<file path="config.mk">
export PLATFORM = ihp-sg13g2
export DESIGN_NAME = mux_nx1_seq_flat
export DESIGN_NICKNAME = d
export VERILOG_FILES = /design/src/rtl/mux_nx1_seq_if.sv /design/src/rtl/mux_nx1_seq.sv /design/src/flat_wrapper.sv
export SDC_FILE = /design/constraint.sdc
export NUM_CORES = 1
export LEC_CHECK = 0
export ABC_AREA = 0
export BUFFER_PORTS_ARGS = -buffer_cell sg13g2_buf_2
export CAP_MARGIN = 0
export CORE_AREA = 18 18 81 84
export DETAILED_ROUTE_END_ITERATION = 16
export DIE_AREA = 0 0 99 102
export GPL_ROUTABILITY_DRIVEN = 0
export GPL_TIMING_DRIVEN = 0
export HOLD_SLACK_MARGIN = 0.02
export PLACE_DENSITY = 0.68
export SETUP_SLACK_MARGIN = 0.3
export SYNTH_ARGS = -nofsm -noshare
export SYNTH_HDL_FRONTEND = slang
export SYNTH_SLANG_ARGS = --single-unit
</file>
<file path="constraint.sdc">
create_clock -name clk -period 0.8 [get_ports clk]
set_input_delay 0 -clock clk [delete_from_list [all_inputs] [get_ports clk]]
set_output_delay 0 -clock clk [all_outputs]
set_load 0.05 [all_outputs]
</file>
<file path="src/rtl/mux_nx1_seq_if.sv">
// Bus bundle for mux_nx1_seq: N parallel channel inputs, control, and the
// registered output with its valid/ready handshake plus a debug state bit.
interface mux_nx1_seq_if #(
  parameter int WIDTH = 8,
  parameter int N     = 4
);
  localparam int SELW = $clog2(N);

  logic [N*WIDTH-1:0] in_bus;
  logic [SELW-1:0]    sel;
  logic               mode;
  logic               en;
  logic               y_ready;
  logic [WIDTH-1:0]   y;
  logic [SELW-1:0]    ch;
  logic               y_valid;
  logic               err;
  logic               scan_state;

  modport master (
    output in_bus, sel, mode, en, y_ready,
    input  y, ch, y_valid, err, scan_state
  );

  modport slave (
    input  in_bus, sel, mode, en, y_ready,
    output y, ch, y_valid, err, scan_state
  );
endinterface

</file>
<file path="src/rtl/mux_nx1_seq.sv">
// Registered N:1 mux with manual select or round-robin scan, valid/ready output.
// Scan mode is compiled in only when MUX_NX1_SCAN_EN is defined.
module mux_nx1_seq #(
  parameter int WIDTH = 8,
  parameter int N     = 4,
  parameter int DWELL = 4
) (
  input  logic         clk,
  input  logic         rst,
  mux_nx1_seq_if.slave bus
);
  localparam int SELW = $clog2(N);

  typedef enum logic {ST_MANUAL = 1'b0, ST_SCAN = 1'b1} state_e;

  state_e           state_q, state_d;
  logic [WIDTH-1:0] y_q, y_d;
  logic [SELW-1:0]  ch_q, ch_d;
  logic             y_valid_q, y_valid_d;
  logic             err_q, err_d;
  logic             transition, can_load, load_man, load_scan, sel_in_range;
  logic [WIDTH-1:0] chan [N];

  for (genvar i = 0; i < N; i++) begin : g_chan
    assign chan[i] = bus.in_bus[i*WIDTH +: WIDTH];
  end

  assign sel_in_range = ({1'b0, bus.sel} < (SELW+1)'(N));

  // Handshake: y/ch are consumed on an edge with y_valid && y_ready; a new
  // sample may load only when the register is empty or being consumed.
  assign can_load = bus.en && (!y_valid_q || bus.y_ready);

  always_ff @(posedge clk) begin
    if (rst) state_q <= ST_MANUAL;
    else     state_q <= state_d;
  end

  always_comb begin
    state_d = state_q;
`ifdef MUX_NX1_SCAN_EN
    state_d = bus.mode ? ST_SCAN : ST_MANUAL;
`endif
  end

  // A mode-change edge is a pure transition: no capture, no err.
  always_comb begin
    transition = (state_d != state_q);
    load_man   = (state_q == ST_MANUAL) && !transition && can_load && sel_in_range;
    load_scan  = (state_q == ST_SCAN) && !transition && can_load;
    err_d      = (state_q == ST_MANUAL) && !transition && bus.en && !sel_in_range;
  end

`ifdef MUX_NX1_SCAN_EN
  localparam int DCW = (DWELL > 1) ? $clog2(DWELL) : 1;

  logic [SELW-1:0] ptr_q, ptr_d;
  logic [DCW-1:0]  dcnt_q, dcnt_d;

  always_comb begin
    ptr_d  = ptr_q;
    dcnt_d = dcnt_q;
    if (transition) begin
      ptr_d  = '0;
      dcnt_d = '0;
    end else if (load_scan) begin
      if (dcnt_q == DCW'(DWELL - 1)) begin
        dcnt_d = '0;
        ptr_d  = (ptr_q == SELW'(N - 1)) ? '0 : ptr_q + 1'b1;
      end else begin
        dcnt_d = dcnt_q + 1'b1;
      end
    end
  end

  always_ff @(posedge clk) begin
    if (rst) begin
      ptr_q  <= '0;
      dcnt_q <= '0;
    end else begin
      ptr_q  <= ptr_d;
      dcnt_q <= dcnt_d;
    end
  end
`else
  logic unused_cfg;
  assign unused_cfg = bus.mode ^ (DWELL > 0);
`endif

  always_comb begin
    y_d       = y_q;
    ch_d      = ch_q;
    y_valid_d = y_valid_q;
    if (load_man) begin
      y_d       = chan[bus.sel];
      ch_d      = bus.sel;
      y_valid_d = 1'b1;
`ifdef MUX_NX1_SCAN_EN
    end else if (load_scan) begin
      y_d       = chan[ptr_q];
      ch_d      = ptr_q;
      y_valid_d = 1'b1;
`endif
    end else if (bus.y_ready) begin
      y_valid_d = 1'b0;
    end
  end

  always_ff @(posedge clk) begin
    if (rst) begin
      y_q       <= '0;
      ch_q      <= '0;
      y_valid_q <= 1'b0;
      err_q     <= 1'b0;
    end else begin
      y_q       <= y_d;
      ch_q      <= ch_d;
      y_valid_q <= y_valid_d;
      err_q     <= err_d;
    end
  end

  assign bus.y          = y_q;
  assign bus.ch         = ch_q;
  assign bus.y_valid    = y_valid_q;
  assign bus.err        = err_q;
  assign bus.scan_state = (state_q == ST_SCAN);
endmodule

</file>
<file path="src/flat_wrapper.sv">
// flat-port wrapper written by rule: the top's interface ports become plain ports
module mux_nx1_seq_flat 
#(
  parameter int WIDTH = 8,
  parameter int N     = 4,
  parameter int DWELL = 4
)
  (clk, rst, bus_in_bus, bus_sel, bus_mode, bus_en, bus_y_ready, bus_y, bus_ch, bus_y_valid, bus_err, bus_scan_state);
  mux_nx1_seq_if #(.WIDTH(WIDTH), .N(N)) bus_i ();
  input  logic clk;
  input  logic rst;
  input wire logic [$bits(bus_i.in_bus)-1:0] bus_in_bus;
  input wire logic [$bits(bus_i.sel)-1:0] bus_sel;
  input wire logic [$bits(bus_i.mode)-1:0] bus_mode;
  input wire logic [$bits(bus_i.en)-1:0] bus_en;
  input wire logic [$bits(bus_i.y_ready)-1:0] bus_y_ready;
  output wire logic [$bits(bus_i.y)-1:0] bus_y;
  output wire logic [$bits(bus_i.ch)-1:0] bus_ch;
  output wire logic [$bits(bus_i.y_valid)-1:0] bus_y_valid;
  output wire logic [$bits(bus_i.err)-1:0] bus_err;
  output wire logic [$bits(bus_i.scan_state)-1:0] bus_scan_state;
  assign bus_i.in_bus = bus_in_bus;
  assign bus_i.sel = bus_sel;
  assign bus_i.mode = bus_mode;
  assign bus_i.en = bus_en;
  assign bus_i.y_ready = bus_y_ready;
  assign bus_y = bus_i.y;
  assign bus_ch = bus_i.ch;
  assign bus_y_valid = bus_i.y_valid;
  assign bus_err = bus_i.err;
  assign bus_scan_state = bus_i.scan_state;
  mux_nx1_seq #(.WIDTH(WIDTH), .N(N), .DWELL(DWELL)) u_core (.clk(clk), .rst(rst), .bus(bus_i));
endmodule
</file>
<file path="ihp-sg13g2_excerpts/config.mk">
# Excerpt of ihp-sg13g2/config.mk
# A value set with ?= is a default, which the design's own settings replace.
export DONT_USE_CELLS += \
sg13g2_lgcp_1 \
sg13g2_sighold \
sg13g2_slgcp_1 \
sg13g2_dfrbp_2
export IO_PLACER_V ?= Metal2
export IO_PLACER_H ?= Metal3
export CORE_MARGIN ?= 17.5
export PLACE_DENSITY ?= 0.65
export MIN_ROUTING_LAYER    ?= Metal2
export MAX_ROUTING_LAYER    ?= Metal5
</file>
<file path="ihp-sg13g2_excerpts/tech.lef">
# Excerpt of ihp-sg13g2/lef/sg13g2_tech.lef
LAYER Metal1
  TYPE ROUTING ;
  DIRECTION HORIZONTAL ;
  PITCH 0.42 ;
  WIDTH 0.16 ;
END Metal1
LAYER Metal2
  TYPE ROUTING ;
  DIRECTION VERTICAL ;
  PITCH 0.48 ;
  WIDTH 0.20 ;
END Metal2
LAYER Metal3
  TYPE ROUTING ;
  DIRECTION HORIZONTAL ;
  PITCH 0.42 ;
  WIDTH 0.20 ;
END Metal3
LAYER Metal4
  TYPE ROUTING ;
  DIRECTION VERTICAL ;
  PITCH 0.48 ;
  WIDTH 0.20 ;
END Metal4
LAYER Metal5
  TYPE ROUTING ;
  DIRECTION HORIZONTAL ;
  PITCH 0.42 ;
  WIDTH 0.20 ;
END Metal5
# Excerpt of ihp-sg13g2/lef/sg13g2_stdcell.lef
SITE CoreSite
  CLASS CORE ;
  SIZE 0.48 BY 3.78 ;
END CoreSite
</file>
<file path="ihp-sg13g2_excerpts/setRC.tcl">
# Excerpt of ihp-sg13g2/setRC.tcl
# Resistance in kohm and capacitance in pF, per um of wire. Final timing uses extracted values instead.
set_layer_rc -layer Metal2 -resistance 2.53519E-03 -capacitance 1.69121E-04
set_layer_rc -layer Metal3 -resistance 1.54329E-03 -capacitance 1.82832E-04
set_layer_rc -layer Metal4 -resistance 6.31424E-04 -capacitance 1.66454E-04
set_layer_rc -layer Metal5 -resistance 6.84051E-04 -capacitance 8.57431E-05
set_wire_rc -signal -resistance 2.07259E-03 -capacitance 1.73072E-04
set_wire_rc -clock -resistance 2.48603E-03 -capacitance 1.44812E-04
</file>
<file path="ihp-sg13g2_excerpts/cells.lib">
/* An excerpt, not the whole library; the values are those that the flow read. Cells: for some kinds
   of gate, the type with the most instances after synthesis (run 1). Some cells of the worst setup
   path after layout (run 1) are included. Delay tables are given for some arcs of that path, cut to
   the rows and columns near its slews and loads. Other cells, attributes and tables are omitted. */
/* ihp-sg13g2/lib/sg13g2_stdcell_typ_1p20V_25C.lib */
library (sg13g2_stdcell_typ_1p20V_25C) {
  delay_model : table_lookup;
  capacitive_load_unit (1,pf);
  leakage_power_unit : "1pW";
  time_unit : "1ns";
  voltage_unit : "1V";
  nom_temperature : 25;
  nom_voltage : 1.2;
  operating_conditions (sg13g2_stdcell_typ_1p20V_25C) {
    process : 1;
    temperature : 25;
    voltage : 1.2;
  }
  lu_table_template (TIMING_DELAY_7x7ds1) {
    variable_1 : input_net_transition;
    variable_2 : total_output_net_capacitance;
  }
  cell (sg13g2_a21oi_1) {
    area : 9.072;
    cell_leakage_power : 114.477;
    pin (Y) {
      direction : "output";
      function : "!((A1*A2)+B1)";
      timing () {
        related_pin : "A2";
        timing_sense : negative_unate;
        timing_type : combinational;
        cell_rise (TIMING_DELAY_7x7ds1) {
          index_1 ("0.0186, 0.0966");
          index_2 ("0.001, 0.0234");
          values ( \
            "0.0549455, 0.186451", \
            "0.0831245, 0.219637" \
          );
        }
      }
    }
    pin (A1) {
      direction : "input";
      capacitance : 0.00301392;
    }
    pin (A2) {
      direction : "input";
      capacitance : 0.00304949;
    }
    pin (B1) {
      direction : "input";
      capacitance : 0.00287829;
    }
  }
  cell (sg13g2_buf_16) {
    area : 45.36;
    pin (X) {
      direction : "output";
      function : "A";
      timing () {
        related_pin : "A";
        timing_sense : positive_unate;
        timing_type : combinational;
        cell_rise (TIMING_DELAY_7x7ds1) {
          index_1 ("0.0186, 0.0966");
          index_2 ("0.001, 0.3744, 0.624");
          values ( \
            "0.0559696, 0.129942, 0.174003", \
            "0.09361, 0.168776, 0.212744" \
          );
        }
      }
    }
    pin (A) {
      direction : "input";
      capacitance : 0.0170499;
    }
  }
  cell (sg13g2_buf_8) {
    area : 23.5872;
    pin (X) {
      direction : "output";
      function : "A";
      timing () {
        related_pin : "A";
        timing_sense : positive_unate;
        timing_type : combinational;
        cell_rise (TIMING_DELAY_7x7ds1) {
          index_1 ("0.0186, 0.0966");
          index_2 ("0.001, 0.1872, 0.312");
          values ( \
            "0.0558704, 0.128711, 0.172578", \
            "0.0936785, 0.167695, 0.211413" \
          );
        }
      }
    }
    pin (A) {
      direction : "input";
      capacitance : 0.00856578;
    }
  }
  cell (sg13g2_dfrbpq_1) {
    area : 48.9888;
    cell_leakage_power : 510.516;
    pin (Q) {
      direction : "output";
      function : "IQ";
    }
    pin (CLK) {
      direction : "input";
      capacitance : 0.00276968;
    }
    pin (D) {
      direction : "input";
      capacitance : 0.00141962;
    }
    pin (RESET_B) {
      direction : "input";
      capacitance : 0.00508666;
    }
    ff (IQ,IQN) {
      clear : "RESET_B'";
      clocked_on : "CLK";
      next_state : "D";
    }
  }
  cell (sg13g2_dfrbpq_2) {
    area : 50.8032;
    pin (Q) {
      direction : "output";
      function : "IQ";
      timing () {
        related_pin : "CLK";
        timing_sense : non_unate;
        timing_type : rising_edge;
        cell_fall (TIMING_DELAY_7x7ds1) {
          index_1 ("0.0186, 0.0966");
          index_2 ("0.001, 0.0468");
          values ( \
            "0.166796, 0.229169", \
            "0.204373, 0.266674" \
          );
        }
      }
    }
    pin (CLK) {
      direction : "input";
      capacitance : 0.00277906;
    }
    pin (D) {
      direction : "input";
      capacitance : 0.00142328;
    }
    pin (RESET_B) {
      direction : "input";
      capacitance : 0.00513072;
    }
    ff (IQ,IQN) {
      clear : "RESET_B'";
      clocked_on : "CLK";
      next_state : "D";
    }
  }
  cell (sg13g2_mux4_1) {
    area : 38.1024;
    cell_leakage_power : 464.975;
    pin (X) {
      direction : "output";
      function : "(A0*(!S0*!S1))+(A1*(S0*!S1))+(A2*(!S0*S1))+(A3*(S0*S1))";
    }
    pin (A0) {
      direction : "input";
      capacitance : 0.0027824;
    }
    pin (A1) {
      direction : "input";
      capacitance : 0.00275974;
    }
    pin (A2) {
      direction : "input";
      capacitance : 0.00278105;
    }
    pin (A3) {
      direction : "input";
      capacitance : 0.00284281;
    }
    pin (S0) {
      direction : "input";
      capacitance : 0.00824878;
    }
    pin (S1) {
      direction : "input";
      capacitance : 0.00501805;
    }
  }
  cell (sg13g2_nand2b_1) {
    area : 9.072;
    pin (Y) {
      direction : "output";
      function : "!(!A_N*B)";
      timing () {
        related_pin : "B";
        timing_sense : negative_unate;
        timing_type : combinational;
        cell_rise (TIMING_DELAY_7x7ds1) {
          index_1 ("0.0186, 0.0966, 0.174");
          index_2 ("0.001, 0.0234");
          values ( \
            "0.0261567, 0.0904872", \
            "0.0523392, 0.133828", \
            "0.0661732, 0.168479" \
          );
        }
      }
    }
    pin (A_N) {
      direction : "input";
      capacitance : 0.00224218;
    }
    pin (B) {
      direction : "input";
      capacitance : 0.00302537;
    }
  }
  cell (sg13g2_nand3_1) {
    area : 9.072;
    cell_leakage_power : 87.1848;
    pin (Y) {
      direction : "output";
      function : "!(A*B*C)";
      timing () {
        related_pin : "B";
        timing_sense : negative_unate;
        timing_type : combinational;
        cell_fall (TIMING_DELAY_7x7ds1) {
          index_1 ("0.0186, 0.0966");
          index_2 ("0.001, 0.0234");
          values ( \
            "0.0533148, 0.188643", \
            "0.0793009, 0.223065" \
          );
        }
      }
    }
    pin (A) {
      direction : "input";
      capacitance : 0.00287977;
    }
    pin (B) {
      direction : "input";
      capacitance : 0.00300949;
    }
    pin (C) {
      direction : "input";
      capacitance : 0.00297917;
    }
  }
  cell (sg13g2_o21ai_1) {
    area : 9.072;
    cell_leakage_power : 126.64;
    pin (Y) {
      direction : "output";
      function : "!((A1+A2)*B1)";
    }
    pin (A1) {
      direction : "input";
      capacitance : 0.00337155;
    }
    pin (A2) {
      direction : "input";
      capacitance : 0.0033406;
    }
    pin (B1) {
      direction : "input";
      capacitance : 0.00320963;
    }
  }
}
</file>
* Yosys cells after proc, flatten, opt, wreduce, memory -nomap -nowiden
Index checks and enable logic that the tools add are counted.
Cells by class: $add $sub $neg 0, multiply operators 0, div/mod/pow operators 0, $lt $le $gt $ge 1, equality and inequality tests 0, shift-type cells 0, multiplexer cells 5, bitwise operators 1, reductions and logical operators 4
Operator list (number):
- binary-select mux 8 bit (select 2 bit) | 1
- two-way mux 8 bit | 2
- greater-or-equal comparator 3 bit, second input constant | 1
- NOT 2 -> 3 bit | 1
- two-way mux 1 bit | 2
- nonzero test 2 bit | 1
- logical AND 1 bit | 1
- logical NOT 1 bit | 1
- logical OR 1 bit | 1
Word-level totals: flip-flop bits (word level) 11, latch bits 0, bits in writable memories 0, bits in read-only memories 0, bits of input ports 39, output and inout port bits 13, logic and storage cells 14, memories kept 0

* Logic depth before layout (Yosys ltp)
Gate-level depths: netlist (run 1).
depth in word-level cells 4, mapped depth 4

* Worst setup path after synthesis (run 1)
No wires, ideal clock.
kind register to register, from reg u_core.y_valid_q, in the netlist u_core.bus.y_valid, to reg u_core.ch_q[0], in the netlist u_core.bus.ch[0], setup time 126 ps, arrival time 712 ps, data required time 674 ps, setup slack -38 ps, stages on the path, launching flop included 5, buffers on the path 1, cell sequence dfrbpq_1 -> nor2b_1 -> buf_2 -> o21ai_1 -> a21oi_1
On the way: word-level cells in the longest chain between the ends 3
Ends and longest elaborated chain:
- start: declaration | line mux_nx1_seq.sv:19 | logic y_valid_q, y_valid_d;
- start signal: assignment | line mux_nx1_seq.sv:118 | y_valid_q <= y_valid_d;
- logical NOT 1 bit | line mux_nx1_seq.sv:32 | assign can_load = bus.en && (!y_valid_q || bus.y_ready);
- logical OR 1 bit | line mux_nx1_seq.sv:32
- logical AND 1 bit | line mux_nx1_seq.sv:32
- end signal: assignment | line mux_nx1_seq.sv:117 | ch_q <= ch_d;
- end: declaration | line mux_nx1_seq.sv:18 | logic [SELW-1:0] ch_q, ch_d;
No other way between the ends. A chain may end at the register's enable or synchronous reset.

* Worst setup path in the final report (run 1)
from reg u_core.y_valid_q, in the netlist u_core.bus.y_valid, to reg u_core.y_q[6], in the netlist u_core.bus.y[6]
On the way: word-level cells in the longest chain between the ends 3
Ends and longest elaborated chain:
- logical NOT 1 bit | line mux_nx1_seq.sv:32
- logical OR 1 bit | line mux_nx1_seq.sv:32
- logical AND 1 bit | line mux_nx1_seq.sv:32
- end signal: assignment | line mux_nx1_seq.sv:116 | y_q <= y_d;
- end: declaration | line mux_nx1_seq.sv:17 | logic [WIDTH-1:0] y_q, y_d;
No other way between the ends.

* Use of the excerpt's cells after synthesis (run 1)
Instances and area:
- dfrbpq_1 | number 11, area 538.9 um2
- a21oi_1 | number 11, area 99.8 um2
- nand3_1 | number 10, area 90.7 um2
- o21ai_1 | number 10, area 90.7 um2
- mux4_1 | number 8, area 304.8 um2
- buf_8 | number 2, area 47.2 um2
- buf_16 | number 1, area 45.4 um2
- nand2b_1 | number 1, area 9.1 um2
- other types (6) | number 10, area 76.2 um2
- all cells | number 64, area 1302.7 um2

* Worst setup path after layout (run 1), arc by arc
Extracted parasitics: loads include the wires, and delays are computed at the effective capacitance, not at the whole load.
Launch: kind register to register, clock arrival at the launching flip-flop 0.1655 ns
Arcs:
- dfrbpq_2 | arc CLK to Q, transitions rise to fall, input wire delay 0.0000 ns, input transition 0.0711 ns, fanout 3, load capacitance 0.0120 pF, arc delay 0.2069 ns
- nand2b_1 | arc B to Y, transitions fall to rise, input wire delay 0.0001 ns, input transition 0.0317 ns, fanout 2, load capacitance 0.0148 pF, arc delay 0.0719 ns
- buf_8 | arc A to X, transitions rise to rise, input wire delay 0.0001 ns, input transition 0.0734 ns, fanout 3, load capacitance 0.0343 pF, arc delay 0.0954 ns
- buf_16 | arc A to X, transitions rise to rise, input wire delay 0.0004 ns, input transition 0.0318 ns, fanout 8, load capacitance 0.0465 pF, arc delay 0.0713 ns
- nand3_1 | arc B to Y, transitions rise to fall, input wire delay 0.0004 ns, input transition 0.0255 ns, fanout 1, load capacitance 0.0048 pF, arc delay 0.0788 ns
- a21oi_1 | arc A2 to Y, transitions fall to rise, input wire delay 0.0000 ns, input transition 0.0860 ns, fanout 1, load capacitance 0.0048 pF, arc delay 0.1022 ns
At the end point: arrival time 0.7932 ns, data required time 0.8392 ns, setup slack 0.0460 ns

==> run_results.csv, run 1 <==
group,metric,value,unit
job,maxCapViolations,0,
die,dieWidth,99,µm
power_and_ir_drop,irDropWorstVdd,3.23,mV
global_route,grtUsageTotal,5.66,%
cts,clk_path_buf_depth,2,
placed_design,place_ws,-124,ps
worst_setup_path,cp_num_cells,5,
worst_setup_path,reg2reg_to,"u_core.bus.y[6]",
worst_setup_path,crit_buf_inv,2,
worst_setup_path,reg2reg_slack,50,ps
die,taps,0,
timing,setup_viol,0,
yosys,synth_cells,64,
timing,final.setup.tns,0,ps
timing,drv_fanout,0,
die,die_h,102,µm
run_status,status,"finished, final reports clean",
worst_setup_path,crit_slowest_cell,"dfrbpq_2",
final_layout,finalNetCount,176,
route,drc,0,
final_layout,stdcell_area,2140,µm²
global_route,grt_pass1_vias,820,
worst_setup_path,r2r-start,"u_core.bus.y_valid",
timing,maxSlewViolCount,0,
yosys,syn_area,1300,µm²
global_route,grt_pass1_wl,5910,µm
timing,fin_ws,46.0,ps
route,first_pass_iters,4,
cts,clk_pin_slew,70,ps
timing,fin_crit_sh,94.3,%
worst_setup_path,cp.arrival,790,ps
final_layout,antenna_cells,0,
timing,relSlewSlack,90.5,%
route,wl_per_cell,29.2,µm
yosys,yosysSeqAreaShare,41.4,%
worst_setup_path,worstPathMaxFanout,8,
yosys,yosysUniqueCellTypes,14,
worst_setup_path,start_kind,"flip-flop",
cts,cts_num_sinks,11,
cts,insertion_delay,170,ps
global_route,grt_max_degree,9,
worst_setup_path,reg2reg_depth,5,
die,rows,17,
yosys,avgSynthCellArea,20.4,µm²
die,coreArea,4010,µm²
route,drt_iter0_drc,49,
final_layout,final_common_cell,"buf_2",
final_layout,final_cell_mix,"buf_2 (43), buf_8 (13), tiehi (11)",
timing,fmax,1.33,GHz
die,boundaryPins,52,
worst_setup_path,critPathKind,"reg -> reg",
placed_design,dpl-instance-area,1860,µm²
timing,max_slew.worst_pin.slew,239,ps
placed_design,io_buffers,46,
yosys,synth_top_area_share,41.4,%
power_and_ir_drop,power,1.39,mW
worst_setup_path,path_delay_family,"flip-flops",
worst_setup_path,worstSetupEndpointType,"flip-flop",
timing,hold_viol,0,
route,vias,747,
worst_setup_path,slowest_delay,210,ps
cts,cts_tree,"done",
placed_design,dpl.hpwl,3180,µm
timing,hold_ws,63.9,ps
yosys,yosysTopAreaCell,"dfrbpq_1",
yosys,synth_area_leaders,"dfrbpq_1 (41%), mux4_1 (23%), a21oi_1 (7.7%)",
global_route,gr-total-overflow,0,
global_route,antenna_found_initial,0,
die,start_util,32.5,%
worst_setup_path,endpoint,"u_core.bus.y[6]",
power_and_ir_drop,p_per_area,648,nW/µm²
final_layout,fin_util,53.4,%
yosys,yosysWarningCount,1,
cts,cts.htree.levels,1,
cts,cts_root_buf,"buf_2",
yosys,synth_seq_cells,11,
cts,numCtsBuffers,3,
worst_setup_path,path_cells,"nand2b_1, buf_8, buf_16, nand3_1, a21oi_1",
die,die_area,10100,µm²
power_and_ir_drop,p_leak,137,nW
final_layout,layout.cells.non_filler,136,
hold_path,min_path_type,"in -> reg",
final_layout,drive_gt1_share,48.5,%
route,viasPerCell,5.49,
placed_design,place_inst,128,
route,antenna_left,0,
route,routed_wl,3970,µm
worst_setup_path,critPathRequiredTime,840,ps
final_layout,synthToLayoutAreaGrowth,64.5,%
worst_setup_path,worstSetupStartpoint,"u_core.bus.y_valid",
timing,rsz0062_at_grt,"yes",
timing,min_period,754,ps
timing,fin_skew,0.824,ps
==> final cells by class <==
class	count	area, µm²
timing repair buffer	57	709
buffer	9	140
clock inverter	1	5.44
inverter	1	5.44
multi-input combinational	41	610
sequential	11	552
fill	225	1870
clock buffer	3	27.2
tie	13	94.3
==> worst register-to-register path, stage by stage (launching register included) <==
cell      delay [ps]
dfrbpq_2         210
nand2b_1          70
buf_8            100
buf_16            70
nand3_1           80
a21oi_1          100
==> report_power, final <==
group / internal (mW) / switching, mW
sequential: 0.787 / 0.0184
combinational: 0.211 / 0.169
clock: 0.0791 / 0.124
total: 1.08 / 0.312
==> routing by layer <==
layer | wire [µm] | part of all wire [%] | vias up | track usage (%)
Metal1 | - | - | 386 | -
Metal2 | 2070 | 52 | 323 | 14.5
Metal3 | 1710 | 43 | 38 | 8.73
Metal4 | 181 | 4.6 | 0 | 0
Metal5 | 0 | 0 | - | 0
==> timing repair <==
action	4_1_cts	5_1_grt
hold endpoints to repair	1	0
hold buffers	1	0
setup endpoints to repair	22	20
setup buffers	3	0
resized for setup	30	4
pin swaps	3	3
==> cell usage after synthesis <==
| cell type | count |
|---|---|
| buf_1 | 4 |
| o21ai_1 | 10 |
| dfrbpq_1 | 11 |
| buf_8 | 2 |
| a21oi_1 | 11 |
| tielo | 1 |
| buf_16 | 1 |
| nand2b_1 | 1 |
| buf_2 | 2 |
| nor2b_1 | 1 |
| mux4_1 | 8 |
| nand3_1 | 10 |
| tiehi | 1 |
| inv_1 | 1 |
==> state kept, by name, summed over array words and instances (netlist names) <==
| name | flops |
|---|---|
| u_core.bus.y_valid | 1 |
| u_core.bus.y | 8 |
| u_core.bus.ch | 2 |
==> kinds of logic after synthesis <==
| group | after synthesis | share of synthesized area, % |
|---|---|---|
| DFF | 11 | 41.4 |
| muxes | 8 | 23.4 |
| buffers and inverters | 10 | 11.1 |
| and+or+nand+nor | 12 | 8.36 |
| other | 2 | 1.11 |
| AOI/OAI and AO/OA | 21 | 14.6 |
==> how the worst min path moves through the flow <==
stage                     startpoint         endpoint  slack (ps)  depth (start not counted)
after floorplan                  rst  u_core.bus.y[7]          50                          1
after detailed placement         rst  u_core.bus.y[7]         120                          2
final                            rst  u_core.bus.y[1]          60                          3
after CTS                        rst  u_core.bus.y[1]          50                          3
after global routing             rst  u_core.bus.y[1]          70                          3
after global placement           rst  u_core.bus.y[7]         120                          2
Power figures use the tool's default switching activity.
==> run 2, diff against run 1 <==
==> constraint.sdc (replaced) <==
create_clock -name clk -period 0.9 [get_ports clk]
set_input_delay 0 -clock clk [delete_from_list [all_inputs] [get_ports clk]]
set_output_delay 0 -clock clk [all_outputs]
set_load 0.05 [all_outputs]
==> run_results.csv, run 2 (synthesis results as in run 1) <==
group,metric,value,unit
hold_path,min_path_type,"in -> reg",
final_layout,layout.cells.non_filler,136,
final_layout,finalNetCount,176,
timing,hold_ws,61.9,ps
power_and_ir_drop,cellInternalPower,0.914,mW
worst_setup_path,critPathRequiredTime,940,ps
placed_design,dpl.hpwl,3180,µm
die,die_area,10100,µm²
die,taps,0,
route,routed_wl,3850,µm
cts,clk_path_buf_depth,2,
global_route,grt_max_degree,9,
timing,fin_ws,153,ps
global_route,gr-total-overflow,0,
placed_design,io_buffers,46,
route,drc,0,
placed_design,place_inst,128,
final_layout,drive_gt1_share,44.1,%
timing,hold_viol,0,
job,maxCapViolations,0,
final_layout,multiInputGateArea,610,µm²
power_and_ir_drop,switching_share,22.8,%
worst_setup_path,worstPathMaxFanout,8,
timing,rsz0062_at_grt,"yes",
timing,fmax,1.34,GHz
worst_setup_path,start_kind,"flip-flop",
timing,fin_crit_sh,83.0,%
route,wl_metal2,2010,µm
power_and_ir_drop,p_switching,0.270,mW
die,rows,17,
timing,drv_fanout,0,
die,dieWidth,99,µm
timing,min_period,747,ps
run_status,status,"finished, final reports clean",
worst_setup_path,cp.arrival,790,ps
power_and_ir_drop,p_leak,141,nW
final_layout,final_cell_mix,"buf_2 (53), tiehi (11)",
global_route,grtUsageTotal,5.48,%
cts,cts.htree.levels,1,
route,vias,739,
timing,relSlewSlack,90.5,%
route,wl_per_cell,28.3,µm
die,coreArea,4010,µm²
timing,setup_viol,0,
global_route,grt_pass1_wl,5760,µm
final_layout,antenna_cells,0,
timing,final.setup.tns,0,ps
cts,cts_num_sinks,11,
timing,max_slew.worst_pin.slew,237,ps
power_and_ir_drop,power.clock.fraction,15.4,%
power_and_ir_drop,irDropWorstVdd,3.51,mV
worst_setup_path,critPathKind,"reg -> reg",
placed_design,place_ws,-24.3,ps
power_and_ir_drop,p_per_area,596,nW/µm²
power_and_ir_drop,seq_power_share,59.4,%
final_layout,largest_reg_flops,8,
cts,insertion_delay,170,ps
cts,cts_tree,"done",
route,viasPerCell,5.43,
route,antenna_left,0,
global_route,antenna_found_initial,0,
cts,cts_root_buf,"buf_2",
die,boundaryPins,52,
power_and_ir_drop,power,1.18,mW
cts,numCtsBuffers,3,
route,metal3_length,1730,µm
final_layout,final_common_cell,"buf_2",
route,drt_iter0_drc,46,
timing,maxSlewViolCount,0,
timing,fin_skew,3.64,ps
die,start_util,32.5,%
global_route,grt_pass1_vias,813,
final_layout,seq_area,541,µm²
route,first_pass_iters,4,
route,metal4_length,98,µm
final_layout,synthToLayoutAreaGrowth,52.5,%
power_and_ir_drop,comb_power_share,25.2,%
worst_setup_path,worstSetupEndpointType,"flip-flop",
final_layout,fillers,236,
die,die_h,102,µm
cts,clk_pin_slew,70,ps
==> run 2: cell types whose count changed in the layout (fill, tap and decap cells not counted) <==
cell,delta
dfrbpq_1,+6
buf_2,+10
buf_8,-10
dfrbpq_2,-6
==> run 2: through the flow <==
step                cell area, µm²  util [%]
floorplan                     1390         -
global placement              1810      45.1
detailed placement            1860      46.3
CTS                           1990      49.5
global route                  1990      49.5
finish                        1990      49.5
==> run 2: power groups by stage <==
stage	sequential, mW	clock [mW]	combinational (mW)
floorplan	0.768	0	0.124
detailed placement	0.717	0	0.280
finish	0.703	0.182	0.298
CTS	0.704	0.187	0.298
global placement	0.716	0	0.265
global route	0.704	0.206	0.318
==> run 2: layout make-up <==
cell class,count,share of cell area [%]
Tie cell,13,4.75
Clock inverter,1,0.274
Sequential cell,11,27.2
Clock buffer,3,1.37
Inverter,1,0.274
Buffer,9,7.03
Timing Repair Buffer,57,28.4
Multi-Input combinational cell,41,30.7
==> run 2: timing repair <==
item                                   4_1_cts  5_1_grt
endpoints found under the hold margin        1        0
setup buffers                                3        0
hold buffers                                 1        0
pin swaps                                    3        3
gates resized for setup                      8        0
setup endpoints to repair                   11       11
==> run 2: final timing paths <==
path / from / to / slack (ps) / cells after the start
worst min register to register: u_core.bus.y[4] / u_core.bus.y[4] / 310 / 2
worst min-delay path: rst / u_core.bus.y[1] / 60 / 3
worst max register to register: u_core.bus.y_valid / u_core.bus.y[5] / 150 / 5
worst max-delay path: u_core.bus.y_valid / u_core.bus.y[5] / 150 / 5
==> run 2: critical path, stage by stage (launching register included) <==
cell and delay (ps):
dfrbpq_2 210, nand2b_1 70, buf_8 100, buf_16 70, nand3_1 80, a21oi_1 90
==> run 2: metal layers <==
layer | global-route usage, % | vias to the layer above | part of all wire [%]
Metal4 | 0 | 4 | 2.5
Metal2 | 13.6 | 322 | 52
Metal3 | 8.77 | 26 | 45
Metal1 | - | 387 | -
Metal5 | 0 | - | 0.39
